==> src/rtl/regf_bus_arb.sv <==
// rtl/regf_bus_arb.sv - round-robin arbiter sharing one regf mem_* port among NUM_REQ requesters
// Bounded per-requester lock; responses return one cycle after the grant.
module regf_bus_arb #(
    parameter int NUM_REQ  = 3,
    parameter int ADDR_W   = 13,
    parameter int DATA_W   = 32,
    parameter int MAX_LOCK = 4
) (
    input  logic                             main_clk_i,
    input  logic                             main_rst_an_i,
    input  logic [NUM_REQ-1:0]               req_ena_i,
    input  logic [NUM_REQ-1:0][ADDR_W-1:0]   req_addr_i,
    input  logic [NUM_REQ-1:0]               req_wena_i,
    input  logic [NUM_REQ-1:0][DATA_W-1:0]   req_wdata_i,
    input  logic [NUM_REQ-1:0]               req_lock_i,
    output logic [NUM_REQ-1:0]               req_gnt_o,
    output logic [NUM_REQ-1:0]               req_rvld_o,
    output logic [DATA_W-1:0]                req_rdata_o,
    output logic                             req_err_o,
    output logic                             mem_ena_o,
    output logic [ADDR_W-1:0]                mem_addr_o,
    output logic                             mem_wena_o,
    output logic [DATA_W-1:0]                mem_wdata_o,
    input  logic [DATA_W-1:0]                mem_rdata_i,
    input  logic                             mem_err_i
);

    localparam int PW = $clog2(NUM_REQ);

    logic [PW-1:0]      ptr_r;
    logic               lock_vld_r;
    logic [PW-1:0]      lock_own_r;
    logic [3:0]         lock_cnt_r;
    logic [NUM_REQ-1:0] rvld_r;
    logic [DATA_W-1:0]  rdata_r;
    logic               err_r;

    logic               w_gnt_vld;
    logic [PW-1:0]      w_gnt_idx;
    logic               w_same_owner;
    logic [3:0]         w_cnt_nxt;
    logic               w_hold;

    // Scan offsets high to low so the smallest offset from ptr_r wins.
    always_comb begin
        w_gnt_vld = 1'b0;
        w_gnt_idx = '0;
        if (main_rst_an_i) begin
            if (lock_vld_r && req_ena_i[lock_own_r]) begin
                w_gnt_vld = 1'b1;
                w_gnt_idx = lock_own_r;
            end else begin
                for (int i = NUM_REQ - 1; i >= 0; i--) begin
                    if (req_ena_i[PW'((int'(ptr_r) + i) % NUM_REQ)]) begin
                        w_gnt_vld = 1'b1;
                        w_gnt_idx = PW'((int'(ptr_r) + i) % NUM_REQ);
                    end
                end
            end
        end
    end

    always_comb begin
        w_same_owner = lock_vld_r && (lock_own_r == w_gnt_idx);
        w_cnt_nxt    = w_same_owner ? lock_cnt_r + 4'd1 : 4'd1;
        w_hold       = w_gnt_vld && req_lock_i[w_gnt_idx] && (w_cnt_nxt < 4'(MAX_LOCK));
    end

    assign req_gnt_o   = w_gnt_vld ? (NUM_REQ'(1) << w_gnt_idx) : '0;
    assign mem_ena_o   = w_gnt_vld;
    assign mem_addr_o  = w_gnt_vld ? req_addr_i[w_gnt_idx]  : '0;
    assign mem_wena_o  = w_gnt_vld ? req_wena_i[w_gnt_idx]  : 1'b0;
    assign mem_wdata_o = w_gnt_vld ? req_wdata_i[w_gnt_idx] : '0;

    assign req_rvld_o  = rvld_r;
    assign req_rdata_o = rdata_r;
    assign req_err_o   = err_r;

    always_ff @(posedge main_clk_i or negedge main_rst_an_i) begin
        if (!main_rst_an_i) begin
            ptr_r      <= '0;
            lock_vld_r <= 1'b0;
            lock_own_r <= '0;
            lock_cnt_r <= '0;
            rvld_r     <= '0;
            rdata_r    <= '0;
            err_r      <= 1'b0;
        end else begin
            rvld_r  <= req_gnt_o;
            err_r   <= w_gnt_vld & mem_err_i;
            rdata_r <= (w_gnt_vld && !req_wena_i[w_gnt_idx]) ? mem_rdata_i : '0;
            // An unrequested or exhausted lock drops here; the pointer only moves on a grant.
            if (w_hold) begin
                lock_vld_r <= 1'b1;
                lock_own_r <= w_gnt_idx;
                lock_cnt_r <= w_cnt_nxt;
            end else begin
                lock_vld_r <= 1'b0;
                lock_cnt_r <= '0;
                if (w_gnt_vld) begin
                    ptr_r <= (w_gnt_idx == PW'(NUM_REQ - 1)) ? '0 : w_gnt_idx + PW'(1);
                end
            end
        end
    end

endmodule
==> config.mk <==
export PLATFORM = asap7
export DESIGN_NAME = regf_bus_arb
export DESIGN_NICKNAME = d
export VERILOG_FILES = /design/src/rtl/regf_bus_arb.sv
export SDC_FILE = /design/constraint.sdc
export NUM_CORES = 1
export LEC_CHECK = 0
export BUFFER_PORTS_ARGS = -buffer_cell BUFx2_ASAP7_75t_R
export CORE_UTILIZATION = 43
export CORNER = TC
export CTS_CLUSTER_SIZE = 30
export DETAILED_ROUTE_END_ITERATION = 10
export PLACE_DENSITY = 0.82
export SYNTH_ARGS = -nofsm -noshare
export SYNTH_HDL_FRONTEND = slang
export SYNTH_SLANG_ARGS = --single-unit
==> constraint.sdc <==
# times in ps, capacitances in fF
create_clock -name main_clk_i -period 500 [get_ports main_clk_i]
set_input_delay 100 -clock main_clk_i [delete_from_list [all_inputs] [get_ports main_clk_i]]
set_output_delay 100 -clock main_clk_i [all_outputs]
set_load 1 [all_outputs]
==> results.ini, run 1 <==
[run_status]
status = finished, violations left
violations = setup timing

[critical_path]
cp-endpoint = mem_wena_o
cpMostUsedCell = INVx2
timing.rr.start = lock_own_r[1]$_DFFE_PN0P_
crit_path_end_kind = output port
path_class = flop to output port
required_ps = 400
ff2ff_path_depth = 11
critPathSlowestCell = DFFASRHQNx1
path_cells = INVx2 -> OR4x1 -> OA211x2 -> AND3x1 -> AOI21x1 -> INVx2 -> BUFx12f -> AO21x1 -> NOR2x1 -> BUFx3
crit_path_max_fanout = 17
r2r_slack_ps = 62
worstPathArrival_ps = 401
cp-start-kind = flop
crit_start = lock_own_r[1]$_DFFE_PN0P_
critPathMaxStageDelay_ps = 71
r2r-end = ptr_r[1]$_DFFE_PN0P_

[yosys]
postSynthAreaPerCell_um2 = 0.120
ys_warn_count = 1
synth_top_cells_by_area = DFFASRHQNx1 (35%), OA211x2 (12%), AO21x1 (9.2%)
synth_top_area_share_pct = 35.1
synth_top_area_cell = DFFASRHQNx1
syn_area_um2 = 46.4
ys_ff_latch = 43
syn_inst = 388
ys_types = 27
ys_seq_area_share_pct = 35.1

[global_route]
top_usage_layer = M3
grtUsagem3_pct = 23.0
use_m2_pct = 21.2
grt_use_total_pct = 11.8
grt-ovfl-total = 0
use_m4_pct = 9.50
grt_pass1_vias = 4977
grt_pass1_wl_mm = 2.33
grt_max_degree = 41

[timing]
maxSlewViolCount = 0
slew_headroom_pct = 62.9
period_share_pct = 100
timing.fmax_mhz = 1990
worst_slack_ps = -1.42
rsz0062_at_grt = true
post-route-min-period_ps = 501
hold_slack_ps = 32.8
timing.setup.tns_ps = -3.34
worstMarginPinSlew_ps = 119
hold_violations = 0
skew_ps = 6.86
finalSetupViolCount = 6

[power_and_ir_drop]
switching_share_pct = 39.1
power.switching_uw = 161
p_comb_share_pct = 64.1
powerDensity_nw_per_um2 = 5770
clock_power_share_pct = 12.3
ir_worst_vdd_mv = 2.87
seq_power_share_pct = 23.6
intPower_uw = 252
power_leakage_uw = 0.0626

[routing]
wl_per_cell_um = 1.98
wl_mm = 1.52
drt_iter0_markers = 118
drcViolationCount = 0
via_count = 4931
detail-route-antenna-nets = 0
vias_per_cell = 6.41
drtPass1Iterations = 4

[cts]
cts_sinks = 43
cts_tree = built
clockBufferDepth = 2
clk_pin_slew_ps = 46
clk_latency_ps = 58
numCtsBuffers = 5
htreeDepth = 2
cts_root_buffer = BUFx2
cts-hold-fix-buffers = 0

[floorplanning]
die_area_um2 = 154
die_w_um = 12.4
pin_count = 265
core_um2 = 106
floorplan.initialDensity_pct = 43.9
rows = 38
die_y_um = 12.4

[layout]
fin_util_pct = 67.7
layout-drive-gt1-share_pct = 64.9
syn_to_final_growth_pct = 54.3
layoutNonFillerInstCount = 769
n_antenna_cell = 0
nets = 871

[worst_hold_path]
hold_path.class = input pin to async pin

[place]
place_hpwl_mm = 1.22
io_buffers = 264
dp_cells = 752
gp_congestion = 0.607

[flow_run]
drv_cap = 0

## flip-flops by register name (all words and copies together), names as in the netlist
name and cells:
lock_own_r 2, lock_cnt_r 2, ptr_r 2, lock_vld_r 1, req_rvld_o 3, req_rdata_o 32, req_err_o 1
## cell type report
type / count / area (µm²)
Fill cell: 586 / 34.2
Multi-Input combinational cell: 264 / 25.7
Timing Repair Buffer: 286 / 22.6
Sequential cell: 43 / 16.3
Tap cell: 76 / 2.22
Inverter: 49 / 2.20
Tie cell: 43 / 1.88
Clock buffer: 5 / 0.365
Clock inverter: 3 / 0.292
## cells by family (layout without fill, tap and decap cells)
group                  after synthesis  count (layout)  synth area share [%]
AND/OR/NAND/NOR                    143             143                  27.3
flip-flops                          43              43                  35.1
other                                1              43                0.0942
buffers and inverters               80             343                  9.54
AO/OA/AOI/OAI                      120             120                  27.6
XOR/XNOR                             1               1                 0.345
## metal layers
metal | vias to the layer above | wire length, µm
M1 | 1876 | -
M2 | 2453 | 416
M3 | 481 | 668
M4 | 121 | 321
M5 | 0 | 114
M6 | 0 | 0
M7 | - | 0
## critical path: cells and delay by family, from the launching register on
kind                   cells  cell delay, ps
AOI/OAI and AO/OA          3             104
DFF                        1              71
buffers and inverters      4              88
and+or+nand+nor            3              78
## cell usage after synthesis
cell type and n:
AND3x1 38, DFFASRHQNx1 43, AOI221x1 1, XOR2x2 1
NAND2x1 4, NOR2x1 1, OR3x1 1, AND2x2 47
OR4x1 1, AO221x1 2, AO32x1 2, TIEHIx1 1
INVx2 2, OA211x2 49, AO21x2 2, AO22x1 1
NAND2x2 1, OA21x2 4, AOI211x1 3, AND4x1 2
BUFx2 31, OAI21x1 3, INVx1 47, AOI21x1 4
AO21x1 49, NAND3x1 1, OR2x2 47
## worst min path at each step
| stage | endpoint | slack [ps] |
|---|---|---|
| floorplan | lock_own_r[0]$_DFFE_PN0P_ | 62 |
| global placement | lock_own_r[0]$_DFFE_PN0P_ | 67 |
| detailed placement | lock_own_r[0]$_DFFE_PN0P_ | 67 |
| CTS | lock_own_r[0]$_DFFE_PN0P_ | 32 |
| global route | lock_own_r[0]$_DFFE_PN0P_ | 31 |
| finish | lock_own_r[0]$_DFFE_PN0P_ | 33 |
## power by group through the flow
stage | sequential [µW] | combinational (µW) | clock (µW)
after global placement | 102 | 235 | 0
after floorplan | 101 | 163 | 0
after global routing | 98.3 | 277 | 53.9
after CTS | 97.8 | 254 | 51.1
final | 97.5 | 265 | 50.8
after detailed placement | 102 | 237 | 0
## stage by stage
step / worst slack, ps / power [µW] / instance area, µm²
4_1_cts: -1.12 / 403 / 70.8
2_1_floorplan: 42.9 / 264 / 48.3
6_report: -1.42 / 413 / 71.6
5_1_grt: -13.8 / 429 / 71.6
3_3_place_gp: 23.1 / 337 / 69.0
3_5_place_dp: 19.7 / 339 / 69.0
## placed cells by master, fill, tap and decap left out, drive strengths merged
cell / count
OAI21: 3
OA211: 49
AOI211: 3
DFFASRHQN: 43
AO32: 2
BUF: 291
NAND2: 5
AND3: 38
NOR2: 1
INV: 52
AO21: 51
AOI21: 4
OR3: 1
TIEHI: 43
AO22: 1
XOR2: 1
NAND3: 1
OR2: 47
AND2: 47
AND4: 2
AO221: 2
OR4: 1
AOI221: 1
OA21: 4
## repair_timing
action | CTS | global route
endpoints found under the hold margin | 0 | 0
endpoints found under the setup margin | 47 | 46
cloned | 4 | 0
gates resized for setup | 16 | 47
setup buffers | 4 | 1
pin swaps | 1 | 4
No activity file was read; power rests on OpenSTA's default activity.
==> run 2, diff against run 1 <==
- CELL_PAD_IN_SITES_DETAIL_PLACEMENT: default -> 0
- CELL_PAD_IN_SITES_GLOBAL_PLACEMENT: default -> 2
- CORE_UTILIZATION: 43 -> 23
- PLACE_DENSITY: 0.82 -> default
- PLACE_DENSITY_LB_ADDON: default -> 0.1
==> results.ini, run 2 (synthesis results as in run 1) <==
[timing]
rsz0062_at_grt = true
finalSetupViolCount = 0  ; -6
maxSlewViolCount = 0  ; unchanged
timing.fmax_mhz = 2010  ; +0.92%
slew_headroom_pct = 61.5  ; -1.4 points
hold_violations = 0  ; unchanged
post-route-min-period_ps = 497  ; -4.59 ps
period_share_pct = 99.4  ; -0.92 points
worst_slack_ps = 3.17  ; +4.59 ps
skew_ps = 3.22  ; -3.64 ps
worstMarginPinSlew_ps = 123  ; +4.42 ps
hold_slack_ps = 38.7  ; +5.96 ps

[routing]
wl_mm = 1.71  ; +12%
drt_iter0_markers = 49  ; -58%
vias_per_cell = 5.96  ; -7.1%
detail-route-antenna-nets = 0  ; unchanged
wl_per_cell_um = 2.11  ; +6.7%
drcViolationCount = 0  ; unchanged
via_count = 4814  ; -2.4%
drtPass1Iterations = 4  ; unchanged

[critical_path]
path_buf_inv = 4  ; unchanged
path_class = flop to output port
required_ps = 400  ; about the same
cp.depth = 10  ; unchanged
crit_path_end_kind = output port
critPathMaxStageDelay_ps = 73  ; +2 ps
cp-start-kind = flop
path_cells = INVx1 -> OR2x2 -> OA211x2 -> AND3x1 -> AOI21x1 -> BUFx10 -> BUFx3 -> OR2x2 -> OA211x2 -> BUFx2
worstPathArrival_ps = 397  ; -5 ps
ff2ff_path_depth = 11  ; unchanged
critPathSlowestCell = DFFASRHQNx1
critical_path.top_delay_family = buffers and inverters
crit_path_max_fanout = 7  ; -10

[global_route]
grt_pass1_vias = 4816  ; -3.2%
grt-ovfl-total = 0  ; unchanged
grt_max_degree = 46  ; +12%
grt_use_total_pct = 7.55  ; -4.2 points
grt_pass1_wl_mm = 2.50  ; +6.9%

[layout]
n_antenna_cell = 0  ; unchanged
nFillCells = 1105  ; +89%
layout-drive-gt1-share_pct = 65.6  ; +0.69 points
nets = 882  ; +1.3%
final_cell_mix = BUFx2 (224), BUFx3 (57), OA211x2 (49)
syn_to_final_growth_pct = 59.9
mostFrequentLayoutCell = BUFx2
final_area_um2 = 74.3  ; +3.7%
largest_reg_flops = 32  ; unchanged

[floorplanning]
floorplan.initialDensity_pct = 23.4  ; -21 points
pin_count = 265  ; unchanged
die_w_um = 16.2  ; +31%
core_um2 = 199  ; +88%
die_area_um2 = 263  ; +71%
die_y_um = 16.2  ; +31%
rows = 52  ; +37%

[cts]
clk_latency_ps = 57  ; about the same
cts_sinks = 43  ; unchanged
cts_tree = built
numCtsBuffers = 5  ; unchanged
cts_root_buffer = BUFx4
clk_pin_slew_ps = 24  ; -22 ps
htreeDepth = 2  ; unchanged
clockBufferDepth = 2  ; unchanged

[place]
io_buffers = 264  ; unchanged
gp_congestion = 0.550  ; -9.4%
place_hpwl_mm = 1.36  ; +12%
place_worst_setup_slack_ps = 7.17  ; -12.5 ps
post_dp_cell_area_um2 = 70.1  ; +1.6%

[flow_run]
drv_cap = 0  ; unchanged

[power_and_ir_drop]
ir_worst_vdd_mv = 1.24  ; -57%
p_total_uw = 444  ; +7.5%
power_leakage_uw = 0.0662  ; +5.9%
powerDensity_nw_per_um2 = 5980  ; +3.7%

[run_status]
status = complete, no violations

[worst_hold_path]
hold_path.class = input pin to async pin

## run 2: cell type report
cell class                      instances  area, µm²  area share (%)
Clock buffer                            7      0.860            1.16
Clock inverter                          1     0.0875           0.118
Inverter                               49       2.26            3.04
Multi-Input combinational cell        264       25.8            34.7
Sequential cell                        43       16.3            21.9
Tap cell                              104       3.03            4.08
Tie cell                               43       1.88            2.53
Timing Repair Buffer                  297       24.1            32.4
## run 2: per-layer routing
layer / global-route usage [%] / routed length, µm / vias to the layer above
M7: 0 / 0 / -
M3: 13.4 / 704 / 362
M5: 4.73 / 168 / 0
M4: 5.68 / 275 / 147
M2: 13.8 / 557 / 2407
M1: - / - / 1898
M6: 0 / 0 / 0
## run 2: where the power goes
part,internal [µW],switching (µW)
clock network,32.4,33.9
logic,159,120
registers,90.5,8.30
## run 2: final timing paths
| kind | startpoint | slack (ps) | to |
|---|---|---|---|
| max | lock_own_r[0]$_DFFE_PN0P_ | 3 | mem_wdata_o[6] |
| min | main_rst_an_i | 39 | ptr_r[1]$_DFFE_PN0P_ |
| max reg2reg | lock_own_r[1]$_DFFE_PN0P_ | 78 | ptr_r[1]$_DFFE_PN0P_ |
| min reg2reg | lock_cnt_r[0]$_DFF_PN0_ | 78 | lock_cnt_r[0]$_DFF_PN0_ |
| max in group asynchronous | main_rst_an_i | 364 | req_rdata_o[5]$_DFF_PN0_ |
| min in group main_clk_i | mem_rdata_i[19] | 54 | req_rdata_o[19]$_DFF_PN0_ |
## run 2: through the flow
stage | util (%) | setup TNS (ps) | std cells
3_3_place_gp | 35.3 | 0 | 783
5_1_grt | 37.4 | -259 | 808
4_1_cts | 36.4 | 0 | 801
6_report | 37.4 | 0 | 808
2_1_floorplan | - | 0 | 430
3_5_place_dp | 35.3 | 0 | 783
## run 2: timing repair
action                                  CTS  global route
endpoints found under the setup margin   39            47
resized for setup                         4            63
hold buffers                              0             0
setup buffers                             9             4
pin swaps                                 1             4
cloned                                    1             3
==> run 3, diff against run 2 <==
- CORE_MARGIN: default -> 3
==> results.ini, run 3 (synthesis results as in run 1) <==
[timing]
finalSetupViolCount = 10  ; +10
hold_violations = 0  ; unchanged
worstMarginPinSlew_ps = 158  ; +34.4 ps
maxSlewViolCount = 0  ; unchanged
skew_ps = 2.88  ; -0.336 ps
period_share_pct = 100  ; +0.97 points
slew_headroom_pct = 50.7  ; -11 points
post-route-min-period_ps = 502  ; +4.86 ps
rsz0062_at_grt = true
timing.fmax_mhz = 1990  ; -0.97%
worst_slack_ps = -1.70  ; -4.86 ps
hold_slack_ps = 52.7  ; +14.0 ps

[layout]
nFillCells = 1064  ; -3.7%
layout-drive-gt1-share_pct = 65.4  ; -0.24 points
largest_reg_flops = 32  ; unchanged
n_antenna_cell = 0  ; unchanged
final_cell_mix = BUFx2 (225), BUFx3 (50), OA211x2 (49)
fin_util_pct = 38.3  ; +0.91 points
mostFrequentLayoutCell = BUFx2
syn_to_final_growth_pct = 60.7
nets = 880  ; -0.23%

[routing]
vias_per_cell = 6.16  ; +3.4%
wl_mm = 2.32  ; +36%
wl_per_cell_um = 2.88  ; +37%
via_count = 4951  ; +2.8%
detail-route-antenna-nets = 0  ; unchanged
drt_iter0_markers = 118  ; +140%
drcViolationCount = 0  ; unchanged
drtPass1Iterations = 4  ; unchanged

[power_and_ir_drop]
power.switching_uw = 166  ; +2.6%
powerDensity_nw_per_um2 = 5980  ; about the same
clock_power_share_pct = 14.1  ; -0.8 points
ir_worst_vdd_mv = 1.85  ; +50%
power_leakage_uw = 0.0673  ; +1.7%
switching_share_pct = 37.3  ; +0.76 points
intPower_uw = 280  ; -0.71%
p_comb_share_pct = 63.7  ; +0.9 points
seq_power_share_pct = 22.2  ; about the same
p_total_uw = 446  ; +0.50%

[floorplanning]
core_um2 = 195  ; -1.9%
die_area_um2 = 408  ; +55%
floorplan.initialDensity_pct = 23.8  ; +0.46 points
die_w_um = 20.2  ; +25%
die_y_um = 20.2  ; +25%
rows = 51  ; -1.9%
pin_count = 265  ; unchanged

[cts]
cts_root_buffer = BUFx4
clk_pin_slew_ps = 26  ; +2 ps
numCtsBuffers = 5  ; unchanged
htreeDepth = 2  ; unchanged
clk_latency_ps = 56  ; about the same
cts-hold-fix-buffers = 0  ; unchanged
clockBufferDepth = 2  ; unchanged
cts_sinks = 43  ; unchanged
cts_tree = built

[critical_path]
worstPathArrival_ps = 402  ; +5 ps
crit_path_max_fanout = 10  ; +3
required_ps = 400  ; about the same
critPathSlowestCell = DFFASRHQNx1
critPathMaxStageDelay_ps = 76  ; +3 ps
r2r_slack_ps = 63  ; -14 ps
path_cells = AND2x2 -> AOI21x1 -> OA211x2 -> AND3x1 -> AOI21x1 -> BUFx3 -> BUFx12f -> OR2x2 -> OA211x2 -> BUFx2
path_class = flop to output port
cp-start-kind = flop
ff2ff_path_depth = 11  ; unchanged
crit_path_end_kind = output port
r2r-end = ptr_r[1]$_DFFE_PN0P_
timing.rr.start = lock_own_r[1]$_DFFE_PN0P_

[global_route]
use_m2_pct = 10.8  ; -2.9 points
grt_max_degree = 51  ; +11%
grt_pass1_wl_mm = 3.11  ; +25%
grt_pass1_vias = 4645  ; -3.6%
grt_use_total_pct = 6.40  ; -1.1 points
top_usage_layer = M2
grt-ovfl-total = 0  ; unchanged
use_m4_pct = 8.51  ; +2.8 points
grtUsagem3_pct = 8.72  ; -4.7 points

[place]
io_buffers = 264  ; unchanged
gp_congestion = 0.539  ; -2.0%
place_hpwl_mm = 1.88  ; +38%

[worst_hold_path]
hp-start = mem_rdata_i[10]
hold_depth = 2
hold_path.class = input pin to flop
holdPathEnd = req_rdata_o[10]$_DFF_PN0_

[run_status]
status = finished, violations left
violations = setup timing

[flow_run]
drv_cap = 0  ; unchanged

[run 3: cell types whose count changed in the layout (fill, tap and decap cells not counted)]
cell     delta
BUFx6f      +2
BUFx16f     +1
BUFx4f      +2
BUFx10      +1
INVx1       +1
AND2x4      +5
BUFx2       +1
BUFx8       -2
BUFx3       -7
INVx4       -1
AND2x2      -5
[run 3: metrics by stage]
stage | cell area [µm²] | setup TNS [ps] | std cells | setup slack [ps]
after global placement | 69.8 | 0 | 778 | 2.47
after floorplan | 48.3 | 0 | 430 | 42.9
final | 74.6 | -4.63 | 804 | -1.70
after detailed placement | 69.8 | -1.76 | 778 | -1.76
after CTS | 72.0 | -97.0 | 797 | -5.12
after global routing | 74.6 | -547 | 804 | -16.6
[run 3: layout make-up]
| type | count | area, µm² | share of cell area, % |
|---|---|---|---|
| multi-input combinational | 264 | 26.1 | 35.0 |
| timing repair buffer | 295 | 24.3 | 32.6 |
| sequential | 43 | 16.3 | 21.8 |
| tap | 102 | 2.97 | 3.99 |
| inverter | 49 | 2.22 | 2.97 |
| tie | 43 | 1.88 | 2.52 |
| clock buffer | 7 | 0.787 | 1.06 |
| clock inverter | 1 | 0.0875 | 0.117 |
[run 3: worst max-delay path: cells and delay by family (launching register included)]
kind | cells | cell delay (ps)
flip-flops | 1 | 76
buffers and inverters | 3 | 77
AND/OR/NAND/NOR | 3 | 81
AO/OA/AOI/OAI | 4 | 108
[run 3: power groups by stage]
stage	clock [µW]	sequential [µW]	combinational [µW]
after floorplan	0	101	163
after detailed placement	0	102	247
after global routing	67.8	99.7	301
after CTS	64.5	98.9	265
after global placement	0	103	246
final	63.0	98.9	284
[run 3: routing by layer]
| layer | wire length [µm] | part of all wire, % |
|---|---|---|
| M3 | 755 | 33 |
| M5 | 273 | 12 |
| M4 | 570 | 25 |
| M7 | 0 | 0 |
| M6 | 0 | 0 |
| M2 | 718 | 31 |
[run 3: how the worst max path moves through the flow]
stage | start | to
after floorplan | req_ena_i[0] | mem_wdata_o[22]
after global placement | req_ena_i[1] | mem_wena_o
after detailed placement | req_ena_i[1] | mem_wena_o
after CTS | lock_own_r[1]$_DFFE_PN0P_ | mem_wena_o
after global routing | lock_own_r[1]$_DFFE_PN0P_ | mem_wdata_o[22]
final | lock_own_r[1]$_DFFE_PN0P_ | mem_wdata_o[22]
[run 3: timing repair]
item,4_1_cts,5_1_grt
pin swaps,3,6
gates cloned,2,4
setup buffers,10,4
gates resized for setup,10,67
endpoints found under the setup margin,47,46
